<file path="src/rtl/csr_trap_unit_if.sv">
// Execute-stage CSR/trap bus between the pipeline and csr_trap_unit.
// The pipeline side is the master and the trap unit is the slave.
interface csr_trap_unit_if;
  logic        Stall;
  logic        instr_valid;
  logic [31:0] instr_pc;
  logic [11:0] csr_addr;
  logic [1:0]  csr_op;
  logic [31:0] csr_wdata;
  logic        is_mret;
  logic        timer_irq;
  logic        ext_irq;
  logic [31:0] csr_rdata;
  logic        control;
  logic [31:0] epc;
  logic        flush;

  modport master (
    output Stall, instr_valid, instr_pc, csr_addr, csr_op, csr_wdata,
           is_mret, timer_irq, ext_irq,
    input  csr_rdata, control, epc, flush
  );

  modport slave (
    input  Stall, instr_valid, instr_pc, csr_addr, csr_op, csr_wdata,
           is_mret, timer_irq, ext_irq,
    output csr_rdata, control, epc, flush
  );
endinterface

</file>
<file path="src/rtl/csr_trap_unit.sv">
// Machine-mode CSR file and trap controller: interrupt entry, mret and CSR
// instruction writes, driving the PC redirect (control/epc) and flush.
module csr_trap_unit #(
  parameter logic [31:0] MTVEC_RST = 32'h0000_0000
) (
  input  logic            clk,
  input  logic            reset,
  csr_trap_unit_if.slave  bus
);

  localparam logic [11:0] ADDR_MSTATUS = 12'h300;
  localparam logic [11:0] ADDR_MIE     = 12'h304;
  localparam logic [11:0] ADDR_MTVEC   = 12'h305;
  localparam logic [11:0] ADDR_MEPC    = 12'h341;
  localparam logic [11:0] ADDR_MCAUSE  = 12'h342;
  localparam logic [11:0] ADDR_MIP     = 12'h344;

  localparam logic [31:0] MSTATUS_MASK = 32'h0000_0088;
  localparam logic [31:0] MSTATUS_MPP  = 32'h0000_1800;
  localparam logic [31:0] MIE_MASK     = 32'h0000_0880;
  localparam logic [31:0] ALIGN_MASK   = 32'hFFFF_FFFC;
  localparam logic [31:0] CAUSE_EXT    = 32'h8000_000B;
  localparam logic [31:0] CAUSE_TIMER  = 32'h8000_0007;

  // Registers keep full 32-bit width with unimplemented bits held at zero
  // by masking on write; synthesis prunes the constant bits.
  logic [31:0] mstatus_q, mstatus_d;
  logic [31:0] mie_q,     mie_d;
  logic [31:0] mip_q,     mip_d;
  logic [31:0] mtvec_q,   mtvec_d;
  logic [31:0] mepc_q,    mepc_d;
  logic [31:0] mcause_q,  mcause_d;

  logic [31:0] rdata;
  logic [31:0] wval;
  logic        go;
  logic        irq;
  logic        do_mret;
  logic        do_csr;

  always_comb begin
    rdata = '0;
    unique case (bus.csr_addr)
      ADDR_MSTATUS: rdata = mstatus_q | MSTATUS_MPP;
      ADDR_MIE:     rdata = mie_q;
      ADDR_MIP:     rdata = mip_q;
      ADDR_MTVEC:   rdata = mtvec_q;
      ADDR_MEPC:    rdata = mepc_q;
      ADDR_MCAUSE:  rdata = mcause_q;
      default:      rdata = '0;
    endcase
  end

  always_comb begin
    unique case (bus.csr_op)
      2'b01:   wval = bus.csr_wdata;
      2'b10:   wval = rdata | bus.csr_wdata;
      2'b11:   wval = rdata & ~bus.csr_wdata;
      default: wval = rdata;
    endcase
  end

  assign go      = bus.instr_valid & ~bus.Stall;
  assign irq     = mstatus_q[3] & (|(mip_q & mie_q)) & go;
  assign do_mret = bus.is_mret & go & ~irq;
  assign do_csr  = (bus.csr_op != 2'b00) & go & ~irq;

  always_comb begin
    mstatus_d = mstatus_q;
    mie_d     = mie_q;
    mtvec_d   = mtvec_q;
    mepc_d    = mepc_q;
    mcause_d  = mcause_q;
    mip_d     = '0;
    mip_d[7]  = bus.timer_irq;
    mip_d[11] = bus.ext_irq;

    if (irq) begin
      mepc_d    = bus.instr_pc & ALIGN_MASK;
      mcause_d  = (mip_q[11] & mie_q[11]) ? CAUSE_EXT : CAUSE_TIMER;
      mstatus_d = {24'b0, mstatus_q[3], 7'b0};
    end else if (do_mret) begin
      mstatus_d = {24'b0, 1'b1, 3'b0, mstatus_q[7], 3'b0};
    end

    if (do_csr) begin
      unique case (bus.csr_addr)
        ADDR_MSTATUS: mstatus_d = wval & MSTATUS_MASK;
        ADDR_MIE:     mie_d     = wval & MIE_MASK;
        ADDR_MTVEC:   mtvec_d   = wval & ALIGN_MASK;
        ADDR_MEPC:    mepc_d    = wval & ALIGN_MASK;
        ADDR_MCAUSE:  mcause_d  = wval;
        default:      ;
      endcase
    end
  end

  always_ff @(posedge clk) begin
    if (reset) begin
      mstatus_q <= '0;
      mie_q     <= '0;
      mip_q     <= '0;
      mtvec_q   <= MTVEC_RST & ALIGN_MASK;
      mepc_q    <= '0;
      mcause_q  <= '0;
    end else begin
      mstatus_q <= mstatus_d;
      mie_q     <= mie_d;
      mip_q     <= mip_d;
      mtvec_q   <= mtvec_d;
      mepc_q    <= mepc_d;
      mcause_q  <= mcause_d;
    end
  end

  // Reset masks the redirect so a trap decided in the reset cycle never
  // reaches the program counter.
  assign bus.control   = (irq | do_mret) & ~reset;
  assign bus.flush     = bus.control;
  assign bus.epc       = do_mret ? mepc_q : mtvec_q;
  assign bus.csr_rdata = rdata;

endmodule

</file>
<file path="src/flat_wrapper.sv">
// flat-port wrapper written by rule: the top's interface ports become plain ports
module csr_trap_unit_flat 
#(
  parameter logic [31:0] MTVEC_RST = 32'h0000_0000
)
  (clk, reset, bus_Stall, bus_instr_valid, bus_instr_pc, bus_csr_addr, bus_csr_op, bus_csr_wdata, bus_is_mret, bus_timer_irq, bus_ext_irq, bus_csr_rdata, bus_control, bus_epc, bus_flush);
  csr_trap_unit_if bus_i ();
  input  logic clk;
  input  logic reset;
  input wire logic [$bits(bus_i.Stall)-1:0] bus_Stall;
  input wire logic [$bits(bus_i.instr_valid)-1:0] bus_instr_valid;
  input wire logic [$bits(bus_i.instr_pc)-1:0] bus_instr_pc;
  input wire logic [$bits(bus_i.csr_addr)-1:0] bus_csr_addr;
  input wire logic [$bits(bus_i.csr_op)-1:0] bus_csr_op;
  input wire logic [$bits(bus_i.csr_wdata)-1:0] bus_csr_wdata;
  input wire logic [$bits(bus_i.is_mret)-1:0] bus_is_mret;
  input wire logic [$bits(bus_i.timer_irq)-1:0] bus_timer_irq;
  input wire logic [$bits(bus_i.ext_irq)-1:0] bus_ext_irq;
  output wire logic [$bits(bus_i.csr_rdata)-1:0] bus_csr_rdata;
  output wire logic [$bits(bus_i.control)-1:0] bus_control;
  output wire logic [$bits(bus_i.epc)-1:0] bus_epc;
  output wire logic [$bits(bus_i.flush)-1:0] bus_flush;
  assign bus_i.Stall = bus_Stall;
  assign bus_i.instr_valid = bus_instr_valid;
  assign bus_i.instr_pc = bus_instr_pc;
  assign bus_i.csr_addr = bus_csr_addr;
  assign bus_i.csr_op = bus_csr_op;
  assign bus_i.csr_wdata = bus_csr_wdata;
  assign bus_i.is_mret = bus_is_mret;
  assign bus_i.timer_irq = bus_timer_irq;
  assign bus_i.ext_irq = bus_ext_irq;
  assign bus_csr_rdata = bus_i.csr_rdata;
  assign bus_control = bus_i.control;
  assign bus_epc = bus_i.epc;
  assign bus_flush = bus_i.flush;
  csr_trap_unit #(.MTVEC_RST(MTVEC_RST)) u_core (.clk(clk), .reset(reset), .bus(bus_i));
endmodule
</file>
<file path="config.mk">
export PLATFORM = ihp-sg13g2
export DESIGN_NAME = csr_trap_unit_flat
export DESIGN_NICKNAME = d
export VERILOG_FILES = /design/src/rtl/csr_trap_unit_if.sv /design/src/rtl/csr_trap_unit.sv /design/src/flat_wrapper.sv
export SDC_FILE = /design/constraint.sdc
export NUM_CORES = 1
export LEC_CHECK = 0
export ABC_AREA = 1
export ABC_CLOCK_PERIOD_IN_PS = 1600
export BUFFER_PORTS_ARGS = -buffer_cell sg13g2_buf_2
export CAP_MARGIN = 20
export CORE_ASPECT_RATIO = 0.5
export CORE_MARGIN = 24
export CORE_UTILIZATION = 30
export DETAILED_ROUTE_END_ITERATION = 8
export PLACE_DENSITY = 0.46
export REMOVE_ABC_BUFFERS = 1
export SLEW_MARGIN = 20
export SYNTH_ARGS = -nofsm -noshare
export SYNTH_HDL_FRONTEND = slang
export SYNTH_SLANG_ARGS = --single-unit
</file>
<file path="constraint.sdc">
create_clock -name clk -period 1.6 [get_ports clk]
set_clock_uncertainty 0.1 [all_clocks]
set_input_delay 0.32 -clock clk [delete_from_list [all_inputs] [get_ports clk]]
set_output_delay 0.32 -clock clk [all_outputs]
set_load 0.01 [all_outputs]
</file>
==> metrics.log, run 1 <==
[metrics] number of design rule violations left after detail routing: 0
[metrics] length of the first detailed-routing pass in iterations: 4
[metrics] startpoint class of the critical path: input pin
[metrics] minimum clock period: approximately 1.8 ns
[metrics] endpoint kind of the worst setup timing path: primary output
[metrics] final count of negative-setup-slack endpoints: 69
[metrics] Top-Level Pins: approximately 150
[metrics] ys flop type: sg13g2_dfrbpq_1
[metrics] final std cells w/o fill: approximately 1600
[metrics] Routed Metal3 length: about 19000 um
[metrics] final setup margin: -0.169 ns
[metrics] initial core utilization: 0.309
[metrics] worst setup path class: input pin to primary output
[metrics] area of the die: ~70000 sq um
[metrics] number of vias per cell after detailed routing: 5.31
[metrics] part of the power in combinational logic: 0.048
[metrics] Hold Crit Class: input pin to flip-flop
[metrics] area fraction of the dominant cell type after synthesis: 0.454
[metrics] leading post-synthesis cells by instance count: 166 x sg13g2_nor2_1, 151 x sg13g2_nand2_1, 128 x sg13g2_dfrbpq_1
[metrics] number of cells produced by synthesis: ~1000
[metrics] unrepaired setup endpoints after global routing: true
[metrics] maxcap violations: 0
[metrics] vias in the first global route: 8754
[metrics] FP Rows: 39
[metrics] HPWL reported at the end of detailed placement: between 30000 and 40000 um
[metrics] Metal4 WL: 814 um
[metrics] H-Tree Depth: 5
[metrics] DRT antenna net count: 0
[metrics] Sinks on Clock Net: between 100 and 150
[metrics] main area contributors after synthesis: sg13g2_dfrbpq_1 45%, sg13g2_nor2_1 8.7%, sg13g2_nand2_1 7.9%, sg13g2_a21oi_1 5.8%, sg13g2_o21ai_1 5.4%
[metrics] total count of max-transition violations in the final report: 0
[metrics] cell type contributing the most total cell area after synthesis: sg13g2_dfrbpq_1
[metrics] Critical Path Max Stage Delay: ~0.13 ns
[metrics] n_taps: 0
[metrics] Static Leakage: roughly 1600 nW
[metrics] switching part of the total: 0.168
[metrics] Mean Syn Cell Area: 13.5 sq um
[metrics] root buffer selected by CTS: sg13g2_buf_16
[metrics] overall global routing resource usage: 0.0800
[metrics] mean routed wirelength per cell: roughly 28 um
[metrics] violated checks: fanout limit, setup timing
[metrics] Netlist Area Pre-Place: approximately 14000 sq um
[metrics] count of different cell masters after synthesis: 25
[metrics] post-layout util: 0.497
[metrics] layout cell share with drive strength beyond 1: 0.310
[metrics] Placed Cells incl. Taps: ~1400
[metrics] clock-pin slew reported for the worst setup and hold paths after clock tree synthesis: ~0.020 ns
[metrics] Fill cells: around 2700
[metrics] total wire length after detailed routing: between 40000 and 50000 um
[metrics] clock insertion delay at the later pin of the skew report: approximately 0.29 ns
[metrics] Buf/Inv on CP: 6
[metrics] number of flip-flops and latches in the synthesized netlist: about 130
[metrics] total of buffers placed on input and output ports: approximately 150
[metrics] width of the die: approximately 350 um
[metrics] cts hold-fix bufs: 0
[metrics] sequential element share of the synthesized area: 0.454
[metrics] Area Growth Syn to Fin: 61.0%
[metrics] maximum operating frequency: about 570 MHz
[metrics] cells traversed along the worst timing path: buf_16 > inv_4 > nand3_1 > buf_1 > nor3_2 > buf_8 > nand2_2 > nor2b_2 > buf_1 > nand2_1 > nand3_1 > buf_2
[metrics] final total negative setup slack: -5.94 ns
[metrics] floorplan die height: between 150 and 200 um
[metrics] via count: 8250
[metrics] part of the cycle the worst path needs: 1.11
[metrics] Internal Pwr Total: 8.99 mW
[metrics] maximum number of buffers from clock root to sink: 3
[metrics] Antenna Cells: 0
[metrics] crit-path max FO: 7
[metrics] clock tree from TritonCTS: built
[metrics] P per Cell Area: about 500 nW/um^2
[metrics] clock share of power: 0.549
[metrics] CTS buffer count: 49
[metrics] sequential share of power: 0.403
[metrics] pin count of the biggest net entering global routing: 17
[metrics] data required time of the critical path: around 1.2 ns
[metrics] standard cell with the maximum stage delay on the critical path: sg13g2_buf_8
[metrics] max-fanout violation count: 1
[metrics] violation count after the first detailed-routing iteration: 377
[metrics] sum of overflow across all layers after global routing: 0
[metrics] hold slack final: 0.0857 ns
[metrics] Relative slew margins: 0.881
[metrics] global placement routability congestion: 0.479
[metrics] Metal2 Wirelength: about 23000 um
[metrics] antenna violations before repair: 1
[metrics] area of the core: between 40000 and 50000 sq um
[metrics] signal arrival time at the worst endpoint: about 1.4 ns
[metrics] actual slew at the worst max-slew pin: just under 0.3 ns
[metrics] Crit path max-delay family: buffers and inverters
[metrics] Yosys warning count: 1
[metrics] Fin. Hold Viols: 0
[metrics] worst voltage drop across the vdd grid: 6.37 mV
[metrics] post-place instance area: approximately 18000 sq um
[metrics] Layout Cell Area excl Fill: ~22000 sq um
[metrics] wire length of the first global-routing pass: 63700 um
[metrics] run status: complete, but fails checks
[metrics] switching pwr: between 1.5 and 2 mW
[metrics] dominant cell by count in the synthesized netlist: sg13g2_nor2_1
[metrics] Final #Nets: ~1600
[what timing repair did]
action                                  4_1_cts  5_1_grt
setup buffers                                70       40
endpoints found under the setup margin       66      190
resized for setup                            78      154
pin swaps                                    33       77
[power groups by stage]
stage / logic, mW / registers (mW) / clock network (mW)
after floorplan: 0.164 / 4.38 / 0
after global placement: 0.444 / 4.38 / 0
after detailed placement: 0.446 / 4.38 / 0
after CTS: 0.478 / 4.35 / 5.97
after global routing: 0.571 / 4.35 / 6.13
final: 0.519 / 4.35 / 5.94
[cell families (layout without fill, tap and decap cells)]
kind of cell / Yosys count / in the layout / share of synthesized area
simple gates: 500 / 500 / 0.294
mux: 14 / 14 / 0.0184
xor+xnor: 1 / 1 / 0.00105
buf+inv: 181 / 580 / 0.0913
other cells: 1 / 128 / 0.000525
flops: 128 / 128 / 0.454
compound gates: 202 / 202 / 0.140
[per-layer routing]
metal	global-route usage	vias up	part of all wire
Metal1	-	4455	-
Metal2	0.188	3638	0.53
Metal3	0.137	149	0.45
Metal4	0.000368	8	0.019
Metal5	0	-	0.00092
[cells in the final DEF (no fill, tap or decap)]
cell type / instances
sg13g2_nor3_1: 37
sg13g2_nand2_2: 44
sg13g2_a21oi_2: 17
sg13g2_dfrbpq_2: 4
sg13g2_buf_4: 12
sg13g2_a22oi_1: 16
sg13g2_buf_1: 147
sg13g2_xnor2_1: 1
sg13g2_dfrbpq_1: 124
sg13g2_nand2b_1: 3
sg13g2_inv_2: 5
sg13g2_a21o_1: 1
sg13g2_a21oi_1: 72
sg13g2_buf_16: 74
sg13g2_o21ai_1: 82
sg13g2_a221oi_1: 14
sg13g2_nor3_2: 11
sg13g2_nor2b_1: 19
sg13g2_nand4_1: 53
sg13g2_nor2_1: 126
sg13g2_nand2_1: 107
sg13g2_nor2b_2: 19
sg13g2_buf_2: 195
sg13g2_mux2_1: 14
sg13g2_buf_8: 53
sg13g2_inv_4: 5
sg13g2_inv_1: 88
sg13g2_inv_8: 1
sg13g2_nor2_2: 41
sg13g2_nor4_2: 1
sg13g2_nand3_1: 39
sg13g2_tiehi: 128
[state kept, by name, indices dropped and copies added (netlist names)]
signal	count
u_core.mcause_q	32
u_core.mepc_q	32
u_core.mie_q	2
u_core.mip_q	2
u_core.mstatus_q	30
u_core.mtvec_q	30
[per-stage QoR]
step	setup slack, ns	total power [mW]
after global routing	-0.244	11.1
after CTS	-0.110	10.8
after global placement	-0.201	4.82
final	-0.169	10.8
after detailed placement	-0.262	4.82
after floorplan	-1.62	4.54
[final cells by class]
| class | instances | area [sq um] | share of cell area |
|---|---|---|---|
| repair buffers | 432 | 5390 | 0.243 |
| multi-input cells | 717 | 6830 | 0.307 |
| inverters | 99 | 588 | 0.0264 |
| tie cells | 128 | 929 | 0.0418 |
| flip-flops and latches | 128 | 6280 | 0.282 |
| clock buffers | 49 | 2220 | 0.0999 |
[worst reg2reg max path, stage by stage, from the launching register on]
cell	delay [ns]
sg13g2_dfrbpq_2	0.18
sg13g2_nand2_2	0.05
sg13g2_buf_1	0.07
sg13g2_buf_1	0.06
sg13g2_buf_1	0.06
sg13g2_buf_1	0.07
sg13g2_buf_1	0.07
sg13g2_buf_1	0.07
sg13g2_buf_1	0.06
sg13g2_buf_1	0.06
sg13g2_buf_1	0.07
sg13g2_buf_1	0.06
sg13g2_buf_1	0.08
sg13g2_buf_1	0.09
sg13g2_buf_2	0.08
sg13g2_inv_2	0.03
sg13g2_o21ai_1	0.09
sg13g2_nand2_1	0.08
sg13g2_a21oi_1	0.06
[worst paths after layout]
check | cells past startpoint | end | start | slack (ns)
worst min register to register | 2 | u_core.mstatus_q[25] | u_core.mstatus_q[25] | 0.18
worst max register to register | 18 | u_core.mcause_q[2] | u_core.mip_q[11] | -0.04
worst max-delay path | 12 | bus_csr_rdata[12] | bus_csr_addr[5] | -0.17
worst min-delay path | 2 | u_core.mip_q[11] | bus_ext_irq | 0.09
Power figures use the tool's default switching activity.
==> run 2, diff against run 1 <==
Settings changed: ABC_AREA 1 to not set.
==> metrics.log, run 2 <==
[metrics] run status: complete, but fails checks
[metrics] violated checks: fanout limit, setup timing
[metrics] total wire length after detailed routing: 45100 um (+3.9%)
[metrics] final count of negative-setup-slack endpoints: 66 (-4.3%)
[metrics] layout cell share with drive strength beyond 1: 0.293 (-0.0178)
[metrics] Largest regs: u_core.mcause_q (32), u_core.mepc_q (32)
[metrics] sum of overflow across all layers after global routing: 0 (unchanged)
[metrics] Area Growth Syn to Fin: 58.1%
[metrics] floorplan die height: 204 um (+2.4%)
[metrics] top library cells by usage in the layout, fill and taps aside: 171 x sg13g2_buf_2, 168 x sg13g2_o21ai_1, 156 x sg13g2_buf_1
[metrics] signal arrival time at the worst endpoint: 1.34 ns (about the same)
[metrics] maximum number of buffers from clock root to sink: 3 (unchanged)
[metrics] mux cell area share after synthesis: 0.0766 (+0.0582)
[metrics] Mean Syn Cell Area: 15.3 sq um (+14%)
[metrics] number of cells produced by synthesis: 962 (-6.3%)
[metrics] wire length of the first global-routing pass: 65600 um (+2.8%)
[metrics] Static Leakage: 1710 nW (+9.4%)
[metrics] area occupied by multi-input gates: 7490 sq um (+9.7%)
[metrics] worst setup path class: flip-flop to primary output
[metrics] Hold Crit Class: input pin to flip-flop
[metrics] total chip power: 10.9 mW (+0.71%)
[metrics] post-synthesis share of cell area spent on xor and xnor gates: 0.00296 (+0.00191)
[metrics] minimum clock period: 1.76 ns (-0.0106 ns)
[metrics] leading post-synthesis cells by instance count: 168 x sg13g2_o21ai_1, 128 x sg13g2_dfrbpq_1, 106 x sg13g2_nand2_1
[metrics] endpoint kind of the worst setup timing path: primary output
[metrics] vias in the first global route: 8722 (-0.37%)
[metrics] global placement routability congestion: 0.485 (+1.1%)
[metrics] length of the first detailed-routing pass in iterations: 5 (+1)
[metrics] n_taps: 0 (unchanged)
[metrics] clock tree from TritonCTS: built
[metrics] area of the die: 73800 sq um (+5.1%)
[metrics] ys flop type: sg13g2_dfrbpq_1
[metrics] actual slew at the worst max-slew pin: 0.329 ns (+0.0317 ns)
[metrics] maximum operating frequency: 569 MHz (+0.60%)
[metrics] clock-pin slew reported for the worst setup and hold paths after clock tree synthesis: 0.02 ns (about the same)
[metrics] via count: 8574 (+3.9%)
[metrics] data required time of the critical path: 1.18 ns (about the same)
[metrics] final total negative setup slack: -6.32 ns (-0.378 ns)
[metrics] Fill cells: 2763 (+1.9%)
[metrics] dominant cell by count in the synthesized netlist: sg13g2_o21ai_1
[metrics] P per Cell Area: 469 nW/um^2 (-3.6%)
[metrics] Top-Level Pins: 151 (unchanged)
[metrics] pin count of the biggest net entering global routing: 17 (unchanged)
[metrics] mean routed wirelength per cell: 30.1 um (+7.8%)
[metrics] count of different cell masters after synthesis: 35 (+40%)
[metrics] largest family of logic cells by synthesized area: compound AO/OA/AOI/OAI gates
[metrics] Antenna Cells: 0 (unchanged)
[metrics] final std cells w/o fill: 1497 (-3.6%)
[metrics] area fraction of the dominant cell type after synthesis: 0.427 (-0.0270)
[metrics] DRT antenna net count: 0 (unchanged)
[metrics] CTS buffer count: 49 (unchanged)
[metrics] area occupied by registers: 6270 sq um (about the same)
[metrics] Sinks on Clock Net: 128 (unchanged)
[metrics] clock insertion delay at the later pin of the skew report: 0.29 ns (about the same)
[metrics] Relative slew margins: 0.869 (-0.0127)
[metrics] width of the die: 361 um (+2.7%)
[metrics] max-fanout violation count: 1 (unchanged)
[metrics] cts hold-fix bufs: 0 (unchanged)
[metrics] root buffer selected by CTS: sg13g2_buf_16
[metrics] Final #Nets: 1584 (-3.4%)
[metrics] main area contributors after synthesis: sg13g2_dfrbpq_1 43%, sg13g2_o21ai_1 10%, sg13g2_mux2_1 7.7%, sg13g2_a21oi_1 6.1%, sg13g2_nand2_1 5.2%
[metrics] total count of max-transition violations in the final report: 0 (unchanged)
[metrics] startpoint class of the critical path: flip-flop
[metrics] part of the cycle the worst path needs: 1.10 (-0.00663)
[metrics] H-Tree Depth: 5 (unchanged)
[metrics] FP Rows: 40 (+2.6%)
[metrics] Simple-Gate Fraction of Synth Area: 0.179 (-0.116)
[metrics] number of flip-flops and latches in the synthesized netlist: 128 (unchanged)
[metrics] Placed Cells incl. Taps: 1368 (-3.5%)
[metrics] violation count after the first detailed-routing iteration: 436 (+16%)
[metrics] number of vias per cell after detailed routing: 5.73 (+7.8%)
[metrics] Netlist Area Pre-Place: 14700 sq um (+6.3%)
[metrics] HPWL reported at the end of detailed placement: 34900 um (+3.4%)
[metrics] antenna violations before repair: 0 (-1)
[metrics] fraction of the mapped netlist area in compound gates: 0.230 (+0.0897)
[metrics] most frequent standard cell in the layout excluding fill and tap cells: sg13g2_buf_2
[metrics] total of buffers placed on input and output ports: 148 (unchanged)
[metrics] initial core utilization: 0.311 (+0.00199)
[metrics] Setup WS pre-CTS: -0.205 ns (+0.0573 ns)
[metrics] hold slack final: 0.0855 ns (-0.000184 ns)
[metrics] cell type contributing the most total cell area after synthesis: sg13g2_dfrbpq_1
[metrics] worst voltage drop across the vdd grid: 19.5 mV (+210%)
[metrics] overall global routing resource usage: 0.0776 (-0.00240)
[metrics] crit-path max FO: 8 (+1)
[metrics] number of design rule violations left after detail routing: 0 (unchanged)
[metrics] Yosys warning count: 1 (unchanged)
[metrics] Fin. Hold Viols: 0 (unchanged)
[metrics] sequential element share of the synthesized area: 0.427 (-0.0270)
[metrics] final setup margin: -0.159 ns (+0.0106 ns)
[metrics] area of the core: 47200 sq um (+5.6%)
[metrics] maxcap violations: 0 (unchanged)
[metrics] unrepaired setup endpoints after global routing: true
run 2: power breakdown:
part / switching, mW / internal (mW)
logic: 0.326 / 0.294
registers: 0.00263 / 4.35
clock network: 1.48 / 4.43
run 2: layer usage:
| metal | vias to the layer above | wire length [um] | share of wire | GRT usage |
|---|---|---|---|---|
| Metal1 | 4455 | - | - | - |
| Metal2 | 3869 | 25400 | 0.56 | 0.203 |
| Metal3 | 245 | 18200 | 0.40 | 0.117 |
| Metal4 | 5 | 1390 | 0.031 | 0.000518 |
| Metal5 | - | 40 | 0.00089 | 0 |
run 2: final timing paths:
kind / endpoint / depth (start not counted) / from / slack, ns
setup / recovery: bus_epc[12] / 7 / u_core.mip_q[11] / -0.16
hold / removal: u_core.mip_q[11] / 2 / bus_ext_irq / 0.09
setup reg to reg: u_core.mcause_q[29] / 10 / u_core.mip_q[11] / 0
hold reg to reg: u_core.mstatus_q[21] / 1 / u_core.mstatus_q[21] / 0.17
run 2: cell type report:
| type | instances | share of cell area |
|---|---|---|
| tie | 128 | 0.0400 |
| multi-input combinational | 712 | 0.322 |
| clock buffer | 49 | 0.0957 |
| inverter | 28 | 0.00664 |
| timing repair buffer | 452 | 0.265 |
| sequential | 128 | 0.270 |
run 2: what timing repair did:
| action | in CTS | in global routing |
|---|---|---|
| gates resized for setup | 107 | 83 |
| gates cloned | 0 | 0 |
| endpoints found under the setup margin | 93 | 192 |
| pin swaps | 56 | 101 |
| setup buffers | 59 | 43 |
run 2: metrics by stage:
stage	utilization	instance area, sq um
floorplan	-	14500
global placement	0.398	18800
detailed placement	0.398	18800
CTS	0.471	22200
global route	0.492	23200
finish	0.492	23200
run 2: kinds of logic (layout without fill, tap and decap cells):
logic type	after synthesis	count (layout)
muxes	62	62
other	1	128
xor gates and xnor gates	3	3
and+or+nand+nor	305	305
AOI/OAI and AO/OA	342	342
DFF	128	128
buffers and inverters	121	529
run 2: critical path, cell delays in order, from the launching register on:
cell and delay (ns):
sg13g2_dfrbpq_2 0.19, sg13g2_a22oi_1 0.14, sg13g2_o21ai_1 0.12, sg13g2_nor2_2 0.09, sg13g2_buf_8 0.13, sg13g2_buf_1 0.09
sg13g2_mux2_1 0.18, sg13g2_buf_2 0.10
==> run 3, diff against run 2 <==
Settings changed: PLACE_DENSITY 0.46 to 0.47.
==> metrics.log, run 3 (synthesis results as in run 2) <==
[metrics] total count of max-transition violations in the final report: 0 (unchanged)
[metrics] most frequent standard cell in the layout excluding fill and tap cells: sg13g2_buf_2
[metrics] Final #Nets: 1591 (+0.44%)
[metrics] switching part of the total: 0.168 (+0.00127)
[metrics] run status: complete, but fails checks
[metrics] final count of negative-setup-slack endpoints: 66 (unchanged)
[metrics] antenna violations before repair: 0 (unchanged)
[metrics] minimum clock period: 1.74 ns (-0.0224 ns)
[metrics] logic depth of the worst register-to-register path: 9 (-1)
[metrics] clock-pin slew reported for the worst setup and hold paths after clock tree synthesis: 0.02 ns (about the same)
[metrics] vias in the first global route: 8842 (+1.4%)
[metrics] initial core utilization: 0.311 (unchanged)
[metrics] number of cells traversed by the worst hold path: 2 (unchanged)
[metrics] clock share of power: 0.544 (about the same)
[metrics] clock tree from TritonCTS: built
[metrics] Hold Crit Class: input pin to flip-flop
[metrics] global placement routability congestion: 0.495 (+2.2%)
[metrics] cells traversed along the worst timing path: a22oi_1 > o21ai_1 > nor2_2 > buf_8 > buf_16 > mux2_1 > buf_2
[metrics] endpoint kind of the worst setup timing path: primary output
[metrics] part of the cycle the worst path needs: 1.09 (-0.0140)
[metrics] Metal2 Wirelength: 25100 um (-1.3%)
[metrics] worst setup path class: flip-flop to primary output
[metrics] Internal Pwr Total: 9.07 mW (about the same)
[metrics] max-fanout violation count: 1 (unchanged)
[metrics] part of the power in combinational logic: 0.057 (about the same)
[metrics] area of the core: 47200 sq um (unchanged)
[metrics] violation count after the first detailed-routing iteration: 502 (+15%)
[metrics] data required time of the critical path: 1.18 ns (about the same)
[metrics] switching pwr: 1.83 mW (+0.95%)
[metrics] Antenna Cells: 0 (unchanged)
[metrics] wire length of the first global-routing pass: 66700 um (+1.8%)
[metrics] Critical Path Max Stage Delay: 0.18 ns (about the same)
[metrics] Fin. Hold Viols: 0 (unchanged)
[metrics] actual slew at the worst max-slew pin: 0.341 ns (+0.0120 ns)
[metrics] max layer used: Metal5
[metrics] Fill cells: 2771 (+0.29%)
[metrics] H-Tree Depth: 5 (unchanged)
[metrics] n_taps: 0 (unchanged)
[metrics] Layout Cell Area excl Fill: 22900 sq um (-1.5%)
[metrics] maxcap violations: 0 (unchanged)
[metrics] violated checks: fanout limit, setup timing
[metrics] via count: 8633 (+0.69%)
[metrics] HPWL reported at the end of detailed placement: 34500 um (-1.2%)
[metrics] clock insertion delay at the later pin of the skew report: 0.29 ns (about the same)
[metrics] mean routed wirelength per cell: 30.1 um (about the same)
[metrics] startpoint class of the critical path: flip-flop
[metrics] area of the die: 73800 sq um (unchanged)
[metrics] hold slack final: 0.0799 ns (-0.00559 ns)
[metrics] Top-Level Pins: 151 (unchanged)
[metrics] overall global routing resource usage: 0.0789 (+0.00127)
[metrics] Area Growth Syn to Fin: 55.8%
[metrics] width of the die: 361 um (unchanged)
[metrics] top library cells by usage in the layout, fill and taps aside: 176 x sg13g2_buf_2, 168 x sg13g2_o21ai_1, 163 x sg13g2_buf_1
[metrics] number of design rule violations left after detail routing: 0 (unchanged)
[metrics] crit-path max FO: 8 (unchanged)
[metrics] total of buffers placed on input and output ports: 148 (unchanged)
[metrics] final setup margin: -0.136 ns (+0.0224 ns)
[metrics] signal arrival time at the worst endpoint: 1.32 ns (-0.02 ns)
[metrics] floorplan die height: 204 um (unchanged)
[metrics] cts hold-fix bufs: 0 (unchanged)
[metrics] final total negative setup slack: -5.68 ns (+0.640 ns)
[metrics] Routed Metal3 length: 19100 um (+4.9%)
[metrics] Sinks on Clock Net: 128 (unchanged)
[metrics] Metal4 WL: 1090 um (-22%)
[metrics] maximum operating frequency: 576 MHz (+1.3%)
[metrics] worst voltage drop across the vdd grid: 4.14 mV (-79%)
[metrics] sequential share of power: 0.399 (about the same)
[metrics] root buffer selected by CTS: sg13g2_buf_16
[metrics] Largest regs: u_core.mcause_q (32), u_core.mepc_q (32)
[metrics] DRT antenna net count: 0 (unchanged)
[metrics] layout cell share with drive strength beyond 1: 0.301 (+0.00861)
[metrics] sum of overflow across all layers after global routing: 0 (unchanged)
[metrics] unrepaired setup endpoints after global routing: true
[metrics] CTS buffer count: 49 (unchanged)
[metrics] maximum number of buffers from clock root to sink: 3 (unchanged)
[metrics] Static Leakage: 1720 nW (+0.76%)
[metrics] standard cell with the maximum stage delay on the critical path: sg13g2_dfrbpq_2
[metrics] FP Rows: 40 (unchanged)
[metrics] number of vias per cell after detailed routing: 5.74 (+0.22%)
[metrics] P per Cell Area: 476 nW/um^2 (+1.7%)
[metrics] length of the first detailed-routing pass in iterations: 5 (unchanged)
[metrics] total wire length after detailed routing: 45300 um (+0.53%)
[metrics] Relative slew margins: 0.864 (-0.00478)
[metrics] pin count of the biggest net entering global routing: 17 (unchanged)
[metrics] post-place instance area: 18800 sq um (+0.20%)
run 3: changes by cell type in the layout (fill, tap and decap cells not counted), sizes merged:
cell	previous run	this run
buf	501	508
run 3: cell type report:
class	instances	area, sq um	share of cell area
clock buffer	49	2220	0.0971
sequential	128	6280	0.274
inverter	28	154	0.00674
timing repair buffer	459	5780	0.253
multi-input combinational	712	7520	0.329
tie	128	929	0.0406
run 3: worst max-delay path, delay by kind of cell, from the launching register on:
kind / cells / cell delay, ns
DFF: 1 / 0.18
buffers and inverters: 3 / 0.30
AOI/OAI and AO/OA: 2 / 0.25
muxes: 1 / 0.17
and+or+nand+nor: 1 / 0.11
run 3: worst paths after layout:
kind | start | end | slack [ns]
worst max register to register | u_core.mip_q[11] | u_core.mepc_q[8] | 0.05
worst max-delay path | u_core.mip_q[11] | bus_epc[29] | -0.14
worst min register to register | u_core.mstatus_q[22] | u_core.mstatus_q[22] | 0.17
worst min-delay path | bus_ext_irq | u_core.mip_q[11] | 0.08
run 3: repair_timing:
action                     CTS  global route
setup buffers               75            42
setup endpoints to repair   94           187
pin swaps                   64            43
gates resized for setup    119            55
run 3: layer usage:
metal | global-route usage | vias up
Metal5 | 0 | -
Metal4 | 0.000576 | 4
Metal3 | 0.123 | 203
Metal2 | 0.201 | 3958
Metal1 | - | 4468
run 3: power groups by stage:
stage	clock (mW)	sequential [mW]	combinational [mW]
global placement	0	4.38	0.546
floorplan	0	4.38	0.197
detailed placement	0	4.38	0.549
finish	5.93	4.35	0.623
global route	6.14	4.35	0.679
CTS	5.96	4.35	0.603
run 3: stage by stage:
step	power [mW]	setup slack, ns	cells	util
after floorplan	4.57	-1.66	996	-
after global placement	4.92	-0.209	1373	0.399
after detailed placement	4.93	-0.213	1373	0.399
after CTS	10.9	-0.209	1487	0.473
after global routing	11.2	-0.254	1504	0.484
final	10.9	-0.136	1504	0.484
